<file path="src/rtl/wb_commit.sv">
// Writeback/commit stage: registers results toward the decode-stage register file,
// tracks in-flight destinations per register, and sequences the halt drain.
module wb_commit #(
    parameter int MAXPEND = 3,
    parameter int CNTW    = 2
) (
    input  logic        clock,
    input  logic        reset,
    input  logic        issue_valid,
    input  logic        issue_writereg,
    input  logic [2:0]  issue_regaddress,
    input  logic        issue_halt,
    input  logic        wb_valid,
    input  logic        wb_writereg,
    input  logic [2:0]  wb_regaddress,
    input  logic        wb_readoutSelect,
    input  logic [15:0] wb_aluval,
    input  logic [15:0] wb_readoutval,
    output logic        writeflag,
    output logic [2:0]  writetarget,
    output logic [15:0] aluwriteval,
    output logic [15:0] readoutwriteval,
    output logic        readoutSelect,
    output logic [7:0]  busymask,
    output logic        stall,
    output logic        haltout,
    output logic [15:0] retired,
    output logic        err
);

    typedef enum logic [1:0] {
        RUN    = 2'd0,
        DRAIN  = 2'd1,
        HALTED = 2'd2
    } state_t;

    localparam logic [CNTW-1:0] CNT_FULL = CNTW'(MAXPEND);

    state_t state_p1;
    state_t state_nxt;

    logic [7:0][CNTW-1:0] cnt_p1;
    logic [7:0][CNTW-1:0] cnt_nxt;
    logic [7:0]           inc_vec;
    logic [7:0]           dec_vec;
    logic [7:0]           underflow_vec;
    logic [7:0]           full_vec;

    logic                 accept;
    logic                 all_idle;
    logic                 dec_pending;
    logic                 drain_done;
    logic                 not_run;
    logic                 err_p1;

    logic                 writeflag_p1;
    logic [2:0]           writetarget_p1;
    logic [15:0]          aluwriteval_p1;
    logic [15:0]          readoutwriteval_p1;
    logic                 readoutselect_p1;
    logic [15:0]          retired_p1;

    // Counter next value: an increment and decrement together cancel, and a
    // lone decrement at zero holds zero (the caller flags it as an error).
    function automatic logic [CNTW-1:0] cnt_step(
        input logic [CNTW-1:0] cur,
        input logic            inc,
        input logic            dec
    );
        logic [CNTW-1:0] res;
        res = cur;
        if (inc && !dec) begin
            res = cur + CNTW'(1);
        end else if (dec && !inc && (cur != '0)) begin
            res = cur - CNTW'(1);
        end
        return res;
    endfunction

    function automatic logic cnt_underflow(
        input logic [CNTW-1:0] cur,
        input logic            inc,
        input logic            dec
    );
        return dec && !inc && (cur == '0);
    endfunction

    // Stage p0: issue/writeback decode against the registered scoreboard
    assign accept      = issue_valid & ~stall;
    assign dec_pending = wb_valid & wb_writereg;

    always_comb begin
        inc_vec       = '0;
        dec_vec       = '0;
        underflow_vec = '0;
        full_vec      = '0;
        cnt_nxt       = cnt_p1;
        for (int r = 0; r < 8; r++) begin
            inc_vec[r]       = accept & issue_writereg & ~issue_halt &
                               (issue_regaddress == 3'(r));
            dec_vec[r]       = dec_pending & (wb_regaddress == 3'(r));
            cnt_nxt[r]       = cnt_step(cnt_p1[r], inc_vec[r], dec_vec[r]);
            underflow_vec[r] = cnt_underflow(cnt_p1[r], inc_vec[r], dec_vec[r]);
            full_vec[r]      = (cnt_p1[r] == CNT_FULL);
        end
    end

    always_comb begin
        busymask = '0;
        all_idle = 1'b1;
        for (int r = 0; r < 8; r++) begin
            busymask[r] = (cnt_p1[r] != '0);
            if (cnt_p1[r] != '0) begin
                all_idle = 1'b0;
            end
        end
    end

    // The drain completes only once counters were already zero before this
    // edge; counters hitting zero on the edge itself defer halting by a cycle.
    assign drain_done = all_idle & ~dec_pending;
    assign stall      = not_run | (|full_vec);

    always_ff @(posedge clock or negedge reset) begin
        if (!reset) begin
            state_p1 <= RUN;
        end else begin
            state_p1 <= state_nxt;
        end
    end

    always_comb begin
        state_nxt = state_p1;
        case (state_p1)
            RUN: begin
                if (accept && issue_halt) begin
                    state_nxt = DRAIN;
                end
            end
            DRAIN: begin
                if (drain_done) begin
                    state_nxt = HALTED;
                end
            end
            HALTED: begin
                state_nxt = HALTED;
            end
            default: begin
                state_nxt = RUN;
            end
        endcase
    end

    always_comb begin
        not_run = 1'b1;
        haltout = 1'b0;
        case (state_p1)
            RUN:     not_run = 1'b0;
            DRAIN:   not_run = 1'b1;
            HALTED:  haltout = 1'b1;
            default: not_run = 1'b1;
        endcase
    end

    // Stage p1: registered scoreboard, error flag and writeback outputs
    always_ff @(posedge clock or negedge reset) begin
        if (!reset) begin
            cnt_p1 <= '0;
            err_p1 <= 1'b0;
        end else begin
            cnt_p1 <= cnt_nxt;
            err_p1 <= err_p1 | (|underflow_vec);
        end
    end

    always_ff @(posedge clock or negedge reset) begin
        if (!reset) begin
            writeflag_p1       <= 1'b0;
            writetarget_p1     <= '0;
            aluwriteval_p1     <= '0;
            readoutwriteval_p1 <= '0;
            readoutselect_p1   <= 1'b0;
            retired_p1         <= '0;
        end else if (wb_valid) begin
            writeflag_p1       <= wb_writereg;
            writetarget_p1     <= wb_regaddress;
            aluwriteval_p1     <= wb_aluval;
            readoutwriteval_p1 <= wb_readoutval;
            readoutselect_p1   <= wb_readoutSelect;
            retired_p1         <= retired_p1 + 16'd1;
        end else begin
            writeflag_p1       <= 1'b0;
        end
    end

    assign writeflag       = writeflag_p1;
    assign writetarget     = writetarget_p1;
    assign aluwriteval     = aluwriteval_p1;
    assign readoutwriteval = readoutwriteval_p1;
    assign readoutSelect   = readoutselect_p1;
    assign retired         = retired_p1;
    assign err             = err_p1;

endmodule

</file>
<file path="config.mk">
export PLATFORM = asap7
export DESIGN_NAME = wb_commit
export DESIGN_NICKNAME = d
export VERILOG_FILES = /design/src/rtl/wb_commit.sv
export SDC_FILE = /design/constraint.sdc
export NUM_CORES = 1
export LEC_CHECK = 0
export BUFFER_PORTS_ARGS = -buffer_cell BUFx2_ASAP7_75t_R
export CAP_MARGIN = 20
export CORE_MARGIN = 0.75
export CORE_UTILIZATION = 40
export CORNER = TC
export CTS_CLUSTER_DIAMETER = 15
export DETAILED_ROUTE_END_ITERATION = 12
export GPL_ROUTABILITY_DRIVEN = 0
export PLACE_DENSITY = 0.75
export SLEW_MARGIN = 10
export SYNTH_ARGS = -nofsm -noshare
export SYNTH_HDL_FRONTEND = slang
export SYNTH_SLANG_ARGS = --single-unit
</file>
<file path="constraint.sdc">
# times in ps, capacitances in fF
create_clock -name clock -period 295 [get_ports clock]
set_input_delay 44.25 -clock clock [delete_from_list [all_inputs] [get_ports clock]]
set_output_delay 44.25 -clock clock [all_outputs]
set_load 2 [all_outputs]
</file>
<file path="asap7_excerpts/config.mk">
# Excerpt of asap7/config.mk
# A value set with ?= is a default, which the design's own settings replace.
export DONT_USE_CELLS          = *x1p*_ASAP7* *xp*_ASAP7*
export DONT_USE_CELLS          += SDF* ICG*
export PLACE_DENSITY ?= 0.60
export MIN_ROUTING_LAYER       ?= M2
export MIN_CLK_ROUTING_LAYER   ?= M4
export MAX_ROUTING_LAYER       ?= M7
</file>
<file path="asap7_excerpts/tech.lef">
# Excerpt of asap7/lef/asap7_tech_1x_201209.lef
LAYER M2
  TYPE ROUTING ;
  DIRECTION HORIZONTAL ;
  WIDTH 0.018 ;
  PITCH 0.045 0.036 ;
END M2
LAYER M3
  TYPE ROUTING ;
  DIRECTION VERTICAL ;
  PITCH 0.036 ;
  WIDTH 0.018 ;
END M3
LAYER M4
  TYPE ROUTING ;
  DIRECTION HORIZONTAL ;
  PITCH 0.048 ;
  WIDTH 0.024 ;
END M4
LAYER M5
  TYPE ROUTING ;
  DIRECTION VERTICAL ;
  PITCH 0.048 ;
  WIDTH 0.024 ;
END M5
LAYER M6
  TYPE ROUTING ;
  DIRECTION HORIZONTAL ;
  PITCH 0.064 ;
  WIDTH 0.032 ;
END M6
LAYER M7
  TYPE ROUTING ;
  DIRECTION VERTICAL ;
  PITCH 0.064 ;
  WIDTH 0.032 ;
  TYPE ROUTING ;
  DIRECTION VERTICAL ;
END M7
# Excerpt of asap7/lef/asap7sc7p5t_28_R_1x_220121a.lef
SITE asap7sc7p5t
  CLASS CORE ;
  SIZE 0.054 BY 0.270 ;
END asap7sc7p5t
</file>
<file path="asap7_excerpts/setRC.tcl">
# Excerpt of asap7/setRC.tcl
# Resistance in kohm and capacitance in fF, per um of wire. Final timing uses extracted values instead.
set_layer_rc -layer M2 -resistance 4.62311E-02 -capacitance 1.84542E-01
set_layer_rc -layer M3 -resistance 3.63251E-02 -capacitance 1.53955E-01
set_layer_rc -layer M4 -resistance 2.03083E-02 -capacitance 1.89434E-01
set_layer_rc -layer M5 -resistance 1.93005E-02 -capacitance 1.71593E-01
set_layer_rc -layer M6 -resistance 1.18619E-02 -capacitance 1.76146E-01
set_layer_rc -layer M7 -resistance 1.25311E-02 -capacitance 1.47030E-01
set_wire_rc -signal -resistance 3.23151E-02 -capacitance 1.73323E-01
set_wire_rc -clock -resistance 5.13971E-02 -capacitance 1.44549E-01
</file>
<file path="asap7_excerpts/cells.lib">
/* Parts of the Liberty data used for synthesis and timing (excerpt, values as in the source).
   Cells: for some kinds of gate, the type with the most instances after synthesis (run 1). Some
   cells of the worst setup path after synthesis (run 1) are included. Some of that path's arcs have
   their delay table, with only the index points near the path's slews and loads. Where several
   tables fit an arc's edges, the slowest sets its delay; tables that set no delay on this path are
   left out. All files have the units and conditions of the first. Other cells, attributes and
   tables are omitted. */
/* asap7/lib/NLDM/asap7sc7p5t_AO_RVT_TT_nldm_211120.lib.gz */
library (asap7sc7p5t_AO_RVT_TT_nldm_211120) {
  delay_model : table_lookup;
  capacitive_load_unit (1,ff);
  leakage_power_unit : "1pW";
  time_unit : "1ps";
  voltage_unit : "1V";
  nom_temperature : 25;
  nom_voltage : 0.7;
  operating_conditions (PVT_0P7V_25C) {
    process : 1;
    temperature : 25;
    voltage : 0.7;
  }
  cell (AO21x1_ASAP7_75t_R) {
    area : 0.08748;
    leakage_power () {
      value : 121.333;
    }
    pin (Y) {
      direction : output;
      function : "(A1 * A2) + (B)";
      max_capacitance : 46.08;
    }
    pin (A1) {
      direction : input;
      capacitance : 0.556025;
    }
    pin (A2) {
      direction : input;
      capacitance : 0.57002;
    }
    pin (B) {
      direction : input;
      capacitance : 0.570737;
    }
  }
}
/* asap7/lib/NLDM/asap7sc7p5t_INVBUF_RVT_TT_nldm_220122.lib.gz */
library (asap7sc7p5t_INVBUF_RVT_TT_nldm_211120) {
  cell (INVx1_ASAP7_75t_R) {
    area : 0.04374;
    leakage_power () {
      value : 51.1588;
    }
    pin (Y) {
      direction : output;
      function : "!A";
      max_capacitance : 46.08;
    }
    pin (A) {
      direction : input;
      capacitance : 0.619928;
    }
  }
}
/* asap7/lib/NLDM/asap7sc7p5t_OA_RVT_TT_nldm_211120.lib.gz */
library (asap7sc7p5t_OA_RVT_TT_nldm_211120) {
  lu_table_template (delay_template_7x7_x1) {
    variable_1 : input_net_transition;
    variable_2 : total_output_net_capacitance;
  }
  cell (OA211x2_ASAP7_75t_R) {
    area : 0.11664;
    pin (Y) {
      direction : output;
      function : "(A1 * B * C) + (A2 * B * C)";
      max_capacitance : 92.16;
      timing () {
        related_pin : "B";
        timing_sense : positive_unate;
        timing_type : combinational;
        when : "(A1 * A2 * C)";
        cell_fall (delay_template_7x7_x1) {
          index_1 ("20, 40, 80");
          index_2 ("1.44, 2.88, 5.76");
          values ( \
            "40.1358, 44.159, 50.5925", \
            "47.7278, 51.6978, 58.1822", \
            "61.6576, 65.7377, 72.195" \
          );
        }
      }
    }
    pin (A1) {
      direction : input;
      capacitance : 0.488092;
    }
    pin (A2) {
      direction : input;
      capacitance : 0.516908;
    }
    pin (B) {
      direction : input;
      capacitance : 0.393812;
    }
    pin (C) {
      direction : input;
      capacitance : 0.404454;
    }
  }
  cell (OA222x2_ASAP7_75t_R) {
    area : 0.17496;
    pin (Y) {
      direction : output;
      function : "(A1 * B1 * C1) + (A1 * B1 * C2) + (A1 * B2 * C1) + (A1 * B2 * C2) + (A2 * B1 * C1) + (A2 * B1 * C2) + (A2 * B2 * C1) + (A2 * B2 * C2)";
      max_capacitance : 92.16;
      timing () {
        related_pin : "A1";
        timing_sense : positive_unate;
        timing_type : combinational;
        when : "(!A2 * !B1 * B2 * !C1 * C2)";
        cell_rise (delay_template_7x7_x1) {
          index_1 ("20, 40, 80");
          index_2 ("1.44, 2.88");
          values ( \
            "36.3329, 40.761", \
            "42.4618, 46.8513", \
            "52.1619, 56.6752" \
          );
        }
      }
    }
    pin (A1) {
      direction : input;
      capacitance : 0.589071;
    }
    pin (A2) {
      direction : input;
      capacitance : 0.54543;
    }
    pin (B1) {
      direction : input;
      capacitance : 0.544597;
    }
    pin (B2) {
      direction : input;
      capacitance : 0.498912;
    }
    pin (C1) {
      direction : input;
      capacitance : 0.548482;
    }
    pin (C2) {
      direction : input;
      capacitance : 0.515187;
    }
  }
}
/* asap7/lib/NLDM/asap7sc7p5t_SEQ_RVT_TT_nldm_220123.lib */
library (asap7sc7p5t_SEQ_RVT_TT_nldm_220123) {
  lu_table_template (delay_template_7x7) {
    variable_1 : input_net_transition;
    variable_2 : total_output_net_capacitance;
  }
  cell (DFFASRHQNx1_ASAP7_75t_R) {
    area : 0.37908;
    leakage_power () {
      value : 288.555;
    }
    pin (QN) {
      direction : output;
      function : "IQN";
      max_capacitance : 46.08;
      timing () {
        related_pin : "CLK";
        timing_sense : non_unate;
        timing_type : rising_edge;
        cell_rise (delay_template_7x7) {
          index_1 ("5, 10");
          index_2 ("2.88, 5.76");
          values ( \
            "65.0016, 79.1087", \
            "66.7304, 80.8384" \
          );
        }
      }
    }
    pin (CLK) {
      direction : input;
      capacitance : 0.462899;
    }
    pin (D) {
      direction : input;
      capacitance : 0.561679;
    }
    pin (RESETN) {
      direction : input;
      capacitance : 0.73979;
    }
    pin (SETN) {
      direction : input;
      capacitance : 1.07945;
    }
    ff (IQN,IQNN) {
      clear : "!SETN";
      clocked_on : "CLK";
      next_state : "!D";
      preset : "!RESETN";
    }
  }
}
/* asap7/lib/NLDM/asap7sc7p5t_SIMPLE_RVT_TT_nldm_211120.lib.gz */
library (asap7sc7p5t_SIMPLE_RVT_TT_nldm_211120) {
  lu_table_template (delay_template_7x7_x1) {
    variable_1 : input_net_transition;
    variable_2 : total_output_net_capacitance;
  }
  cell (AND2x2_ASAP7_75t_R) {
    area : 0.08748;
    leakage_power () {
      value : 149.786;
    }
    pin (Y) {
      direction : output;
      function : "(A * B)";
      max_capacitance : 92.16;
    }
    pin (A) {
      direction : input;
      capacitance : 0.483326;
    }
    pin (B) {
      direction : input;
      capacitance : 0.526322;
    }
  }
  cell (NAND2x1_ASAP7_75t_R) {
    area : 0.08748;
    pin (Y) {
      direction : output;
      function : "(!A) + (!B)";
      max_capacitance : 46.08;
      timing () {
        related_pin : "B";
        timing_sense : negative_unate;
        timing_type : combinational;
        cell_fall (delay_template_7x7_x1) {
          index_1 ("10, 20");
          index_2 ("0.72, 1.44, 2.88, 5.76");
          values ( \
            "8.14373, 10.2745, 14.4145, 22.6994", \
            "10.2158, 13.1088, 17.7457, 25.9856" \
          );
        }
      }
    }
    pin (A) {
      direction : input;
      capacitance : 0.990183;
    }
    pin (B) {
      direction : input;
      capacitance : 0.990331;
    }
  }
  cell (NOR2x1_ASAP7_75t_R) {
    area : 0.08748;
    pin (Y) {
      direction : output;
      function : "(!A * !B)";
      max_capacitance : 46.08;
      timing () {
        related_pin : "A";
        timing_sense : negative_unate;
        timing_type : combinational;
        cell_rise (delay_template_7x7_x1) {
          index_1 ("10, 20, 40");
          index_2 ("0.72, 1.44");
          values ( \
            "11.0345, 13.9278", \
            "13.4771, 16.6966", \
            "16.7342, 20.6124" \
          );
        }
      }
    }
    pin (A) {
      direction : input;
      capacitance : 1.00136;
    }
    pin (B) {
      direction : input;
      capacitance : 1.01718;
    }
  }
  cell (OR4x1_ASAP7_75t_R) {
    area : 0.10206;
    pin (Y) {
      direction : output;
      function : "(A) + (B) + (C) + (D)";
      max_capacitance : 46.08;
      timing () {
        related_pin : "C";
        timing_sense : positive_unate;
        timing_type : combinational;
        cell_fall (delay_template_7x7_x1) {
          index_1 ("10, 20");
          index_2 ("1.44, 2.88");
          values ( \
            "41.0928, 47.6996", \
            "43.1296, 49.7185" \
          );
        }
      }
      timing () {
        related_pin : "D";
        timing_sense : positive_unate;
        timing_type : combinational;
        cell_fall (delay_template_7x7_x1) {
          index_1 ("20, 40, 80");
          index_2 ("1.44, 2.88");
          values ( \
            "43.6281, 50.2253", \
            "47.0284, 53.5922", \
            "52.0525, 58.8766" \
          );
        }
      }
    }
    pin (A) {
      direction : input;
      capacitance : 0.596175;
    }
    pin (B) {
      direction : input;
      capacitance : 0.551855;
    }
    pin (C) {
      direction : input;
      capacitance : 0.547777;
    }
    pin (D) {
      direction : input;
      capacitance : 0.567232;
    }
  }
  cell (XNOR2x2_ASAP7_75t_R) {
    area : 0.16038;
    leakage_power () {
      value : 236.537;
    }
    pin (Y) {
      direction : output;
      function : "(A * B) + (!A * !B)";
      max_capacitance : 92.16;
    }
    pin (A) {
      direction : input;
      capacitance : 0.972655;
    }
    pin (B) {
      direction : input;
      capacitance : 0.940348;
    }
  }
}
</file>
Yosys cells after proc, flatten, opt, wreduce, memory -nomap -nowiden:

Cells that the tools add are included.

* flip-flop bits (word level): 72
* latch bits: 0
* bits in writable memories: 0
* bits in read-only memories: 0
* output and inout bits: 64
* word-level logic and storage cells: 194
* memories: 0

* add/sub/neg operators: 17
* multiply operators: 0
* div/mod/pow operators: 0
* order comparisons: 0
* eq/ne operators: 26
* shift-type cells: 0
* mux-type cells: 30
* bitwise operators: 26
* reductions and logical operators: 79

Operator list (count)
* two-way mux 2 bit: 18
* logical AND 1 bit: 33
* nonzero test 2 bit: 16
* equality test 3 bit, second input constant: 8
* AND 1 bit: 21
* equality test 2 bit, second input constant: 9
* zero test 2 bit: 9
* adder 16 x 1 -> 16 bit, second input constant: 1
* adder 2 x 1 -> 2 bit, second input constant: 8
* zero test 1 bit: 16
* OR reduction 8 bit: 2
* subtractor 2 x 1 -> 2 bit, second input constant: 8
* equality test 3 x 2 -> 1 bit, second input constant: 4
* two-way mux 1 bit: 11
* equality test 3 x 1 -> 1 bit, second input constant: 2
* zero test 3 bit: 2
* case mux 2 bit (3 select lines): 1
* inequality test 2 bit, second input constant: 2
* inverter 1 bit: 3
* equality test 2 x 1 -> 1 bit, second input constant: 1
* OR 1 bit: 2
* AND reduction 2 bit: 1

Logic depth before layout (Yosys ltp):

Gate-level depths: netlist (run 1).

* depth in word-level cells: 13
* mapped depth: 7
* gate-level depth less buffers: 7

Least setup slack after synthesis (run 1):

OpenSTA, ideal clock, no wires.

* path type: flip-flop to flip-flop
* from: reg cnt_p1[2] in the netlist's numbering
* to: reg cnt_p1[0] in the netlist's numbering
* library setup time: 21.7 ps
* data arrival time: 277.8 ps
* data required time: 273.3 ps
* slack: -4.5 ps
* stages on the path, launching flop included: 7
* path buffers: 0
* period minus slack after synthesis: 299.5 ps
* cell sequence: DFFASRHQNx1 OA222x2 NAND2x1 OR4x1 OR4x1 OA211x2 NOR2x1

* longest elaborated chain between the ends: 12
* elaborated cells on any way between the ends: 14
* those cells by class: eq/ne (1); mux (1); bitwise (6); reduce/logical (6)

RTL lines
* from (decl): line 42 `logic [7:0][CNTW-1:0] cnt_p1;`
* from (signal assigned): line 171 `cnt_p1 <= cnt_nxt;`
* equality test 2 bit (*): line 104 `full_vec[r] = (cnt_p1[r] == CNT_FULL);`
* OR reduction 8 bit (*): line 122 `assign stall = not_run | (|full_vec);`
* OR 1 bit (*): line 122
* inverter 1 bit (*): line 89 `assign accept = issue_valid & ~stall;`
* AND 1 bit (*): line 89
* AND 1 bit (*) (3 in series): line 99 `inc_vec[r] = accept & issue_writereg & ~issue_halt &`
* zero test 1 bit: line 74 `end else if (dec && !inc && (cur != '0)) begin`
* logical AND 1 bit (2 in series): line 74
* nonzero test 2 bit (no line)

Mark *: on every way between the ends. The rest lies on a longest branch, timed or not.
A chain may end at the register's enable or synchronous reset.

Worst setup path in the final report (run 1):

* from: reg cnt_p1[11] in the netlist's numbering
* to: reg cnt_p1[12] in the netlist's numbering

The elaborated chain is that of the path after synthesis.

Use of the excerpt's cells after synthesis (run 1):

Cells by type
* INVx1: count 75, total area 3.280 µm²
* DFFASRHQNx1: count 72, total area 27.294 µm²
* AND2x2: count 45, total area 3.937 µm²
* AO21x1: count 45, total area 3.937 µm²
* XNOR2x2: count 16, total area 2.566 µm²
* NOR2x1: count 15, total area 1.312 µm²
* NAND2x1: count 14, total area 1.225 µm²
* OR4x1: count 9, total area 0.919 µm²
* OA211x2: count 6, total area 0.700 µm²
* OA222x2: count 1, total area 0.175 µm²
* other types (18): count 81, total area 8.296 µm²
* all cells: count 379, total area 53.640 µm²

Slew, load and delay along the worst setup path after synthesis (run 1):

OpenSTA, ideal clock, no wires.

* path type: flip-flop to flip-flop
* clock arrival at the launching flip-flop: 0.0 ps

Arc by arc
* DFFASRHQNx1: timing arc CLK -> QN, edges rise -> rise, slew at the input 0.0 ps, fanout 5, load 4.11 fF, arc delay 69.3 ps
* OA222x2: timing arc A1 -> Y, edges rise -> rise, slew at the input 49.5 ps, fanout 2, load 1.97 fF, arc delay 46.4 ps
* NAND2x1: timing arc B -> Y, edges rise -> fall, slew at the input 18.4 ps, fanout 3, load 1.65 fF, arc delay 13.3 ps
* OR4x1: timing arc C -> Y, edges fall -> fall, slew at the input 15.9 ps, fanout 4, load 2.59 fF, arc delay 47.6 ps
* OR4x1: timing arc D -> Y, edges fall -> fall, slew at the input 26.8 ps, fanout 3, load 2.34 fF, arc delay 48.9 ps
* OA211x2: timing arc B -> Y, edges fall -> fall, slew at the input 25.2 ps, fanout 1, load 1.00 fF, arc delay 40.9 ps
* NOR2x1: timing arc A -> Y, edges fall -> rise, slew at the input 14.2 ps, fanout 1, load 0.56 fF, arc delay 11.4 ps

* data arrival time: 277.8 ps
* data required time: 273.3 ps
* slack: -4.5 ps

==> results of run 1 <==
-- area by class of cell --
cell class | instances | area share [%]
multi-input combinational | 220 | 31.2
sequential | 72 | 38.2
clock buffer | 14 | 2.68
clock inverter | 2 | 0.245
timing repair buffer | 142 | 15.2
tap | 84 | 3.43
tie | 72 | 4.41
inverter | 75 | 4.60
-- repair_timing --
action / 4_1_cts / 5_1_grt
hold endpoints to repair: 0 / 1
setup endpoints to repair: 3 / 5
pin swaps: 0 / 1
resized for setup: 0 / 1
hold buffers: 0 / 1
setup buffers: 2 / 2
-- critical path, cell delays in order, from the launching register on --
cell and delay (ps):
DFFASRHQNx1 68, OA222x2 44, AND2x4 26, NAND2x2 11, OR5x1 56, AO32x1 37, XNOR2x2 29
-- power breakdown --
group | internal [W] | switching, W
clock | 0.000126 | 0.000102
sequential | 0.000313 | 0.0000348
combinational | 0.000195 | 0.000188
-- worst min-delay path by stage --
stage,end,slack (ps)
6_report,retired[13],-1
5_1_grt,retired[14],5
4_1_cts,readoutwriteval[14],2
3_5_place_dp,aluwriteval[10],69
3_3_place_gp,readoutwriteval[14],69
2_1_floorplan,aluwriteval[0],23
-- kinds of logic after synthesis --
group           Yosys count
compound gates           82
xor+xnor                 17
buf+inv                  86
flops                    72
other cells               1
simple gates            121
-- synthesized netlist by cell type (all sizes together) --
master,number,area share (%)
INV,75,6.1
DFFASRHQN,72,51
AND2,46,7.6
AO21,45,7.3
XNOR2,16,4.8
NAND2,15,2.6
NOR2,15,2.4
BUF,11,1.6
AND4,9,1.7
AOI21,9,2.0
OA21,9,1.7
OR3,9,1.5
OR4,9,1.7
OAI21,7,1.5
AND3,6,0.98
OA211,6,1.3
OR2,5,0.82
OR5,5,1.1
AO32,3,0.65
OA22,2,0.54
AND5,1,0.22
NAND3,1,0.30
OA222,1,0.33
TIEHI,1,0.082
XOR2,1,0.30
-- placed cells by master (no fill, tap or decap), types with 2 or more instances in the layout --
cell type | Yosys | final
OA211x2 | 6 | 6
TIEHIx1 | 1 | 72
INVx1 | 75 | 75
OR5x1 | 5 | 5
XNOR2x2 | 16 | 16
BUFx4 | 0 | 9
AOI21x1 | 9 | 9
DFFASRHQNx1 | 72 | 72
OR4x1 | 9 | 9
AND2x4 | 1 | 2
AND4x1 | 9 | 9
NOR2x1 | 15 | 15
OR3x1 | 9 | 9
AND3x1 | 6 | 6
AO32x1 | 3 | 3
OR2x2 | 5 | 5
OA22x2 | 2 | 2
NAND2x1 | 14 | 14
BUFx3 | 0 | 31
OAI21x1 | 7 | 7
BUFx10 | 0 | 4
OA21x2 | 9 | 9
AND2x2 | 45 | 44
AO21x1 | 45 | 45
BUFx2 | 10 | 110
-- layer usage --
| metal | track usage, % | vias to the layer above |
|---|---|---|
| M1 | - | 1576 |
| M2 | 18.5 | 2169 |
| M3 | 15.2 | 255 |
| M4 | 2.45 | 63 |
| M5 | 3.36 | 0 |
| M6 | 0 | 0 |
| M7 | 0 | - |
-- stage by stage --
stage / cells / cell area [um2] / utilization, % / setup TNS [ps]
floorplan: 450 / 56.7 / - / 0
global placement: 660 / 68.8 / 52.5 / 0
detailed placement: 660 / 68.8 / 52.5 / -0.927
CTS: 678 / 71.1 / 54.2 / 0
global route: 681 / 71.4 / 54.5 / 0
finish: 681 / 71.4 / 54.5 / 0
-- registers in the layout, summed over array words and instances, names as in the netlist --
name,count
readoutwriteval,16
cnt_p1,16
writeflag,1
aluwriteval,16
readoutSelect,1
writetarget,3
retired,16
state_p1,2
err,1
==> results.yml, run 1 <==
run:
  maxCapViolations: 0
die:
  die_x_um: 13.1
  io_pins: 110
  die_area_um2: 171
  die-height_um: 13.1
  start_util_pct: 40.9
  num_rows: 42
  core_um2: 131
finish:
  multi_input_area_um2: 22.2
  area_growth_syn_to_layout_pct: 33.1
  nets: 638
  nFillCells: 721
  num_antenna_cells: 0
  register_area_um2: 27.3
  drive_above_1_share_pct: 41.0
logic_synthesis:
  synth.avg_cell_area_um2: 0.142
  ys_types: 28
  synth-simple-area-share_pct: 20.9
  synth_cells: 379
  synth-seq-cells: 72
  synth_comb_area_leader: "simple AND/OR/NAND/NOR gates"
  synth_compound_area_share_pct: 15.4
  yosys_warnings: 1
  yosysSeqAreaShare_pct: 50.9
  synth_fa_ha_area_share_pct: 0
  synthXorXnorAreaFrac_pct: 5.08
  netlist_area_um2: 53.6
pwr:
  p_per_area_nw_per_um2: 13400
  power_w: 0.000959
  irDropWorstVdd_v: 0.00361
  p_leak_nw: 50.4
clock_network:
  cts_made_buffers: 9
  clk_pin_slew_worst_paths_ps: 23
  h-tree-depth: 3
  cts.sink_count: 72
  cts_max_path_buffers: 2
  clock_latency_ps: 63
  cts_tree: "built"
  cts-root-buf: "BUFx4"
place:
  post-place-ws_ps: -0.927
  hpwl_um: 834
  portBuffers: 109
worst_setup_path:
  critPathRequiredTime_ps: 341
  endpoint: "cnt_p1[12]"
  reg2reg_slack_ps: 6
  worstRegToRegCells: 6
  critPathKind: "flop to flop"
  path_max_fanout: 5
  cp-start-kind: "flop"
  r2r-start: "cnt_p1[11]"
  cp.arrival_ps: 335
  crit_path_end_kind: "flop"
  reg2reg_to: "cnt_p1[12]"
  cp-startpoint: "cnt_p1[11]"
global_routing:
  track_usage_pct: 7.99
  first_global_vias: 3839
  grt.overflow.total: 0
  grt_first_pass_wirelength_um: 1720
  grt_max_degree: 73
timing:
  timing.hold.ws_ps: -1.41
  worst_pin_slew_ps: 144
  clock_skew_ps: 3.93
  drv_slew: 0
  rsz0062_at_grt: "false"
  fin_crit_ps: 289
  timing.final.ws_setup_ps: 6.46
  timing.final.crit_share_pct: 97.8
  fmax_ghz: 3.47
  hold_violations: 1
  max_slew_margin_pct: 55.0
  setup_viol: 0
run_status:
  status: "finished, violations left"
  violations: "hold timing"
drt:
  route.m4.wl_um: 110
  highest_layer: "M5"
  m2_length_um: 414
  wl_um: 1080
  final_antenna_net_count: 0
  drcViolationCount: 0
  dr_wl_m3_um: 502
  viasPerCell: 5.97
  wl_per_cell_um: 1.58
  num_vias: 4063
  firstDrtPassIters: 3
  first_iter_violations: 102
min_path:
  min_path_type: "input pin to async pin"
Power figures use the tool's default switching activity.
==> run 2, diff against run 1 <==
CORE_UTILIZATION = 49   (was 40)
CTS_BUF_LIST = BUFx16f_ASAP7_75t_R   (was unset)
PLACE_DENSITY = 0.86   (was 0.75)
==> results.yml, run 2 (same netlist as run 1, synthesis figures left out) <==
die:
  die-height_um: 12.0
  die_area_um2: 143
  num_rows: 38
  die_x_um: 12.0
  start_util_pct: 50.2
  core_um2: 107
  io_pins: 110
global_routing:
  busiest_layer: "M2"
  grt_max_degree: 39
  m2_usage_pct: 21.5
  grt_first_pass_wirelength_um: 1760
  use_m4_pct: 3.02
  track_usage_pct: 9.73
  grt.overflow.total: 0
  first_global_vias: 3859
  use_m3_pct: 19.9
pwr:
  clkPwrFrac_pct: 31.4
  p_int_w: 0.000725
  p_leak_nw: 51.8
  switching_power_w: 0.000346
  irDropWorstVdd_v: 0.00969
  combPwrFrac_pct: 35.7
  p_per_area_nw_per_um2: 14900
  netSwitchingFraction_pct: 32.3
  power_frac_seq_pct: 32.8
place:
  hpwl_um: 872
  dpl_cell_area_um2: 68.7
  portBuffers: 109
  post-place-ws_ps: 10.2
timing:
  rsz0062_at_grt: "false"
  timing.final.crit_share_pct: 97.5
  timing.final.ws_setup_ps: 7.44
  drv_slew: 0
  worst_pin_slew_ps: 127
  finalSetupTns_ps: 0
  clock_skew_ps: 3.47
  max_slew_margin_pct: 60.3
  setup_viol: 0
  hold_violations: 0
  fin_crit_ps: 288
  fmax_ghz: 3.48
worst_setup_path:
  reg2reg_to: "cnt_p1[0]"
  worstRegToRegCells: 6
  cp-startpoint: "cnt_p1[15]"
  cp-start-kind: "flop"
  critPathRequiredTime_ps: 322
  critPathKind: "flop to flop"
  path_max_fanout: 4
  cp.arrival_ps: 314
  reg2reg_slack_ps: 7
  crit_path_end_kind: "flop"
  endpoint: "cnt_p1[0]"
  r2r-start: "cnt_p1[15]"
drt:
  wl_per_cell_um: 1.66
  drcViolationCount: 0
  wl_um: 1110
  m2_length_um: 363
  route.m4.wl_um: 139
  final_antenna_net_count: 0
  firstDrtPassIters: 3
  dr_wl_m3_um: 538
  viasPerCell: 6.02
  num_vias: 4027
  first_iter_violations: 101
clock_network:
  h-tree-depth: 3
  cts_tree: "built"
  ctsResizeCount: 0
  cts_hold_buf: 0
  cts.sink_count: 72
  cts_made_buffers: 9
  cts_setup_buffers: 0
  clock_latency_ps: 47
  cts_max_path_buffers: 2
  clk_pin_slew_worst_paths_ps: 10
  cts-root-buf: "BUFx16f"
finish:
  area_growth_syn_to_layout_pct: 34.2
  design_area_um2: 72.0
  multi_input_area_um2: 22.2
  drive_above_1_share_pct: 40.3
  num_antenna_cells: 0
  final_common_cell: "BUFx2"
  fin_util_pct: 67.3
  nFillCells: 524
  layout_common_cells: "BUFx2, INVx1, DFFASRHQNx1, TIEHIx1"
  nets: 634
  register_area_um2: 27.3
run_status:
  status: "completed"
min_path:
  min_path_type: "input pin to async pin"
run:
  maxCapViolations: 0
[run 2: cell types whose count changed in the layout (fill, tap and decap cells not counted), sizes merged]
cell	delta
INV	+5
BUF	-9
[run 2: area by class of cell]
type	count	share of cell area, %
well taps	76	3.08
clock inverters	7	0.567
flip-flops and latches	72	37.9
repair buffers	138	14.7
tie cells	72	4.37
multi-input cells	220	30.8
clock buffers	9	4.01
inverters	75	4.56
[run 2: worst max-delay path: stages, from the launching register on]
cell and delay, ps:
DFFASRHQNx1 59, OA222x2 43, NAND2x1 15, OR4x1 46, OR4x1 50, OA211x2 43, NOR2x1 12
[run 2: power groups by stage]
stage | Sequential [W] | Combinational (W) | Clock, W
final | 0.000351 | 0.000383 | 0.000337
after global routing | 0.000356 | 0.000403 | 0.000348
after CTS | 0.000352 | 0.000385 | 0.000338
after detailed placement | 0.000355 | 0.000382 | 0
after global placement | 0.000353 | 0.000379 | 0
after floorplan | 0.000371 | 0.000226 | 0
[run 2: per-layer routing]
metal  up-vias  part of all wire (%)
M1        1568                     -
M2        2108                    33
M3         279                    49
M4          70                    13
M5           2                   6.0
M6           0                     0
M7           -                     0
[run 2: worst min-delay path by stage]
| stage | endpoint | cells past startpoint | slack [ps] |
|---|---|---|---|
| floorplan | aluwriteval[0] | 0 | 23 |
| global placement | aluwriteval[0] | 1 | 67 |
| detailed placement | aluwriteval[0] | 1 | 67 |
| CTS | aluwriteval[0] | 1 | 17 |
| global route | aluwriteval[0] | 1 | 16 |
| finish | aluwriteval[0] | 1 | 14 |
[run 2: metrics by stage]
step | total power (W) | std cells | hold slack [ps]
detailed placement | 0.000737 | 653 | 67.0
CTS | 0.00108 | 669 | 16.8
floorplan | 0.000597 | 450 | 23.1
global route | 0.00111 | 669 | 16.4
global placement | 0.000732 | 653 | 66.9
finish | 0.00107 | 669 | 14.4
==> run 3, diff against run 2 <==
BUFFER_PORTS_ARGS = -buffer_cell BUFx3_ASAP7_75t_R   (was -buffer_cell BUFx2_ASAP7_75t_R)
REMOVE_ABC_BUFFERS = 1   (was unset)
==> results.yml, run 3 (same netlist as run 1, synthesis figures left out) <==
run:
  maxCapViolations: 0
finish:
  register_area_um2: 27.3
  layout_common_cells: "BUFx3, INVx1, DFFASRHQNx1, TIEHIx1"
  final_common_cell: "BUFx3"
  design_area_um2: 74.0
  multi_input_area_um2: 22.2
  nets: 640
  num_antenna_cells: 0
  nFillCells: 558
  area_growth_syn_to_layout_pct: 38.0
  drive_above_1_share_pct: 41.0
worst_setup_path:
  reg2reg_slack_ps: 8
  path_max_fanout: 3
  critPathRequiredTime_ps: 323
  crit_path_end_kind: "flop"
  critPathKind: "flop to flop"
  cp-start-kind: "flop"
  cp.arrival_ps: 315
die:
  io_pins: 110
  start_util_pct: 50.2
  die-height_um: 12.0
  num_rows: 38
  core_um2: 107
  die_x_um: 12.0
  die_area_um2: 143
pwr:
  irDropWorstVdd_v: 0.00784
  power_w: 0.00110
  p_per_area_nw_per_um2: 14900
  netSwitchingFraction_pct: 31.8
  clkPwrFrac_pct: 30.5
  switching_power_w: 0.000350
  power_frac_seq_pct: 31.9
  p_leak_nw: 56.8
  p_int_w: 0.000751
  combPwrFrac_pct: 37.5
timing:
  hold_violations: 0
  timing.final.crit_share_pct: 97.5
  max_slew_margin_pct: 61.1
  fmax_ghz: 3.48
  clock_skew_ps: 3.36
  worst_pin_slew_ps: 124
  setup_viol: 0
  drv_slew: 0
  timing.hold.ws_ps: 12.2
  fin_crit_ps: 287
drt:
  num_vias: 4150
  wl_per_cell_um: 1.65
  first_iter_violations: 86
  dr_wl_m3_um: 567
  drcViolationCount: 0
  final_antenna_net_count: 0
  route.m4.wl_um: 128
  m2_length_um: 359
  firstDrtPassIters: 4
  wl_um: 1110
  viasPerCell: 6.16
run_status:
  status: "completed"
clock_network:
  cts-root-buf: "BUFx16f"
  cts_tree: "built"
  cts_max_path_buffers: 2
  h-tree-depth: 3
  clk_pin_slew_worst_paths_ps: 10
  cts_made_buffers: 9
  cts.sink_count: 72
  clock_latency_ps: 47
place:
  dpl_cell_area_um2: 70.3
  hpwl_um: 858
  portBuffers: 109
global_routing:
  grt.overflow.total: 0
  first_global_vias: 3974
  grt_max_degree: 40
  grt_first_pass_wirelength_um: 1810
  track_usage_pct: 9.88
min_path:
  min_path_type: "input pin to async pin"
[run 3: cell types whose count changed in the layout (fill, tap and decap cells not counted)]
cell / previous run / this run
BUFx3: 27 / 143
BUFx2: 109 / 0
BUFx6f: 2 / 1
INVx1: 77 / 76
[run 3: power groups by stage]
| stage | logic [W] | registers, W | clock network (W) |
|---|---|---|---|
| floorplan | 0.000215 | 0.000374 | 0 |
| global placement | 0.000394 | 0.000357 | 0 |
| detailed placement | 0.000399 | 0.000360 | 0 |
| CTS | 0.000412 | 0.000352 | 0.000338 |
| global route | 0.000434 | 0.000356 | 0.000349 |
| finish | 0.000413 | 0.000351 | 0.000336 |
[run 3: area by class of cell]
| cell class | count | area share, % |
|---|---|---|
| tie cells | 72 | 4.25 |
| clock buffers | 9 | 3.90 |
| repair buffers | 144 | 17.1 |
| multi-input cells | 220 | 30.0 |
| flip-flops and latches | 72 | 36.9 |
| well taps | 76 | 2.99 |
| clock inverters | 6 | 0.492 |
| inverters | 75 | 4.43 |
[run 3: worst paths after layout]
kind                                    from             endpoint  cells after the start
setup / recovery                  retired[1]          retired[14]                      6
hold / removal                         reset          retired[13]                      1
setup reg to reg                  retired[1]          retired[14]                      6
hold reg to reg                  state_p1[1]          state_p1[0]                      1
max in group asynchronous              reset       aluwriteval[9]                      2
min in group clock         wb_readoutval[14]  readoutwriteval[14]                      2
[run 3: critical path, cell delays in order (launching register included)]
cell,delay (ps)
DFFASRHQNx1,63
OR2x2,30
OR5x1,49
OR5x1,54
OR3x1,36
OAI21x1,14
AND2x2,22
[run 3: metal layers]
metal  share of wire (%)  up-vias  global-route usage, %
M6                     0        0                      0
M2                    32     2222                   21.0
M3                    51      284                   21.1
M7                     0        -                      0
M4                    12       65                   3.60
M5                   5.0        0                   2.80
M1                     -     1579                      -
[run 3: repair_timing]
| item | CTS | global route |
|---|---|---|
| gates resized for setup | 0 | 0 |
| setup buffers | 3 | 2 |
| cloned | 0 | 0 |
| endpoints found under the setup margin | 3 | 3 |
| pin swaps | 0 | 3 |
| hold buffers | 0 | 0 |
[run 3: stage by stage]
stage / utilization [%] / TNS (ps) / instances / setup slack [ps]
3_3_place_gp: 65.8 / -16.0 / 654 / -11.2
4_1_cts: 69.1 / 0 / 672 / 4.96
3_5_place_dp: 65.8 / -26.4 / 654 / -15.0
5_1_grt: 69.2 / -0.405 / 674 / -0.405
6_report: 69.2 / 0 / 674 / 7.52
2_1_floorplan: - / -172 / 439 / -51.8
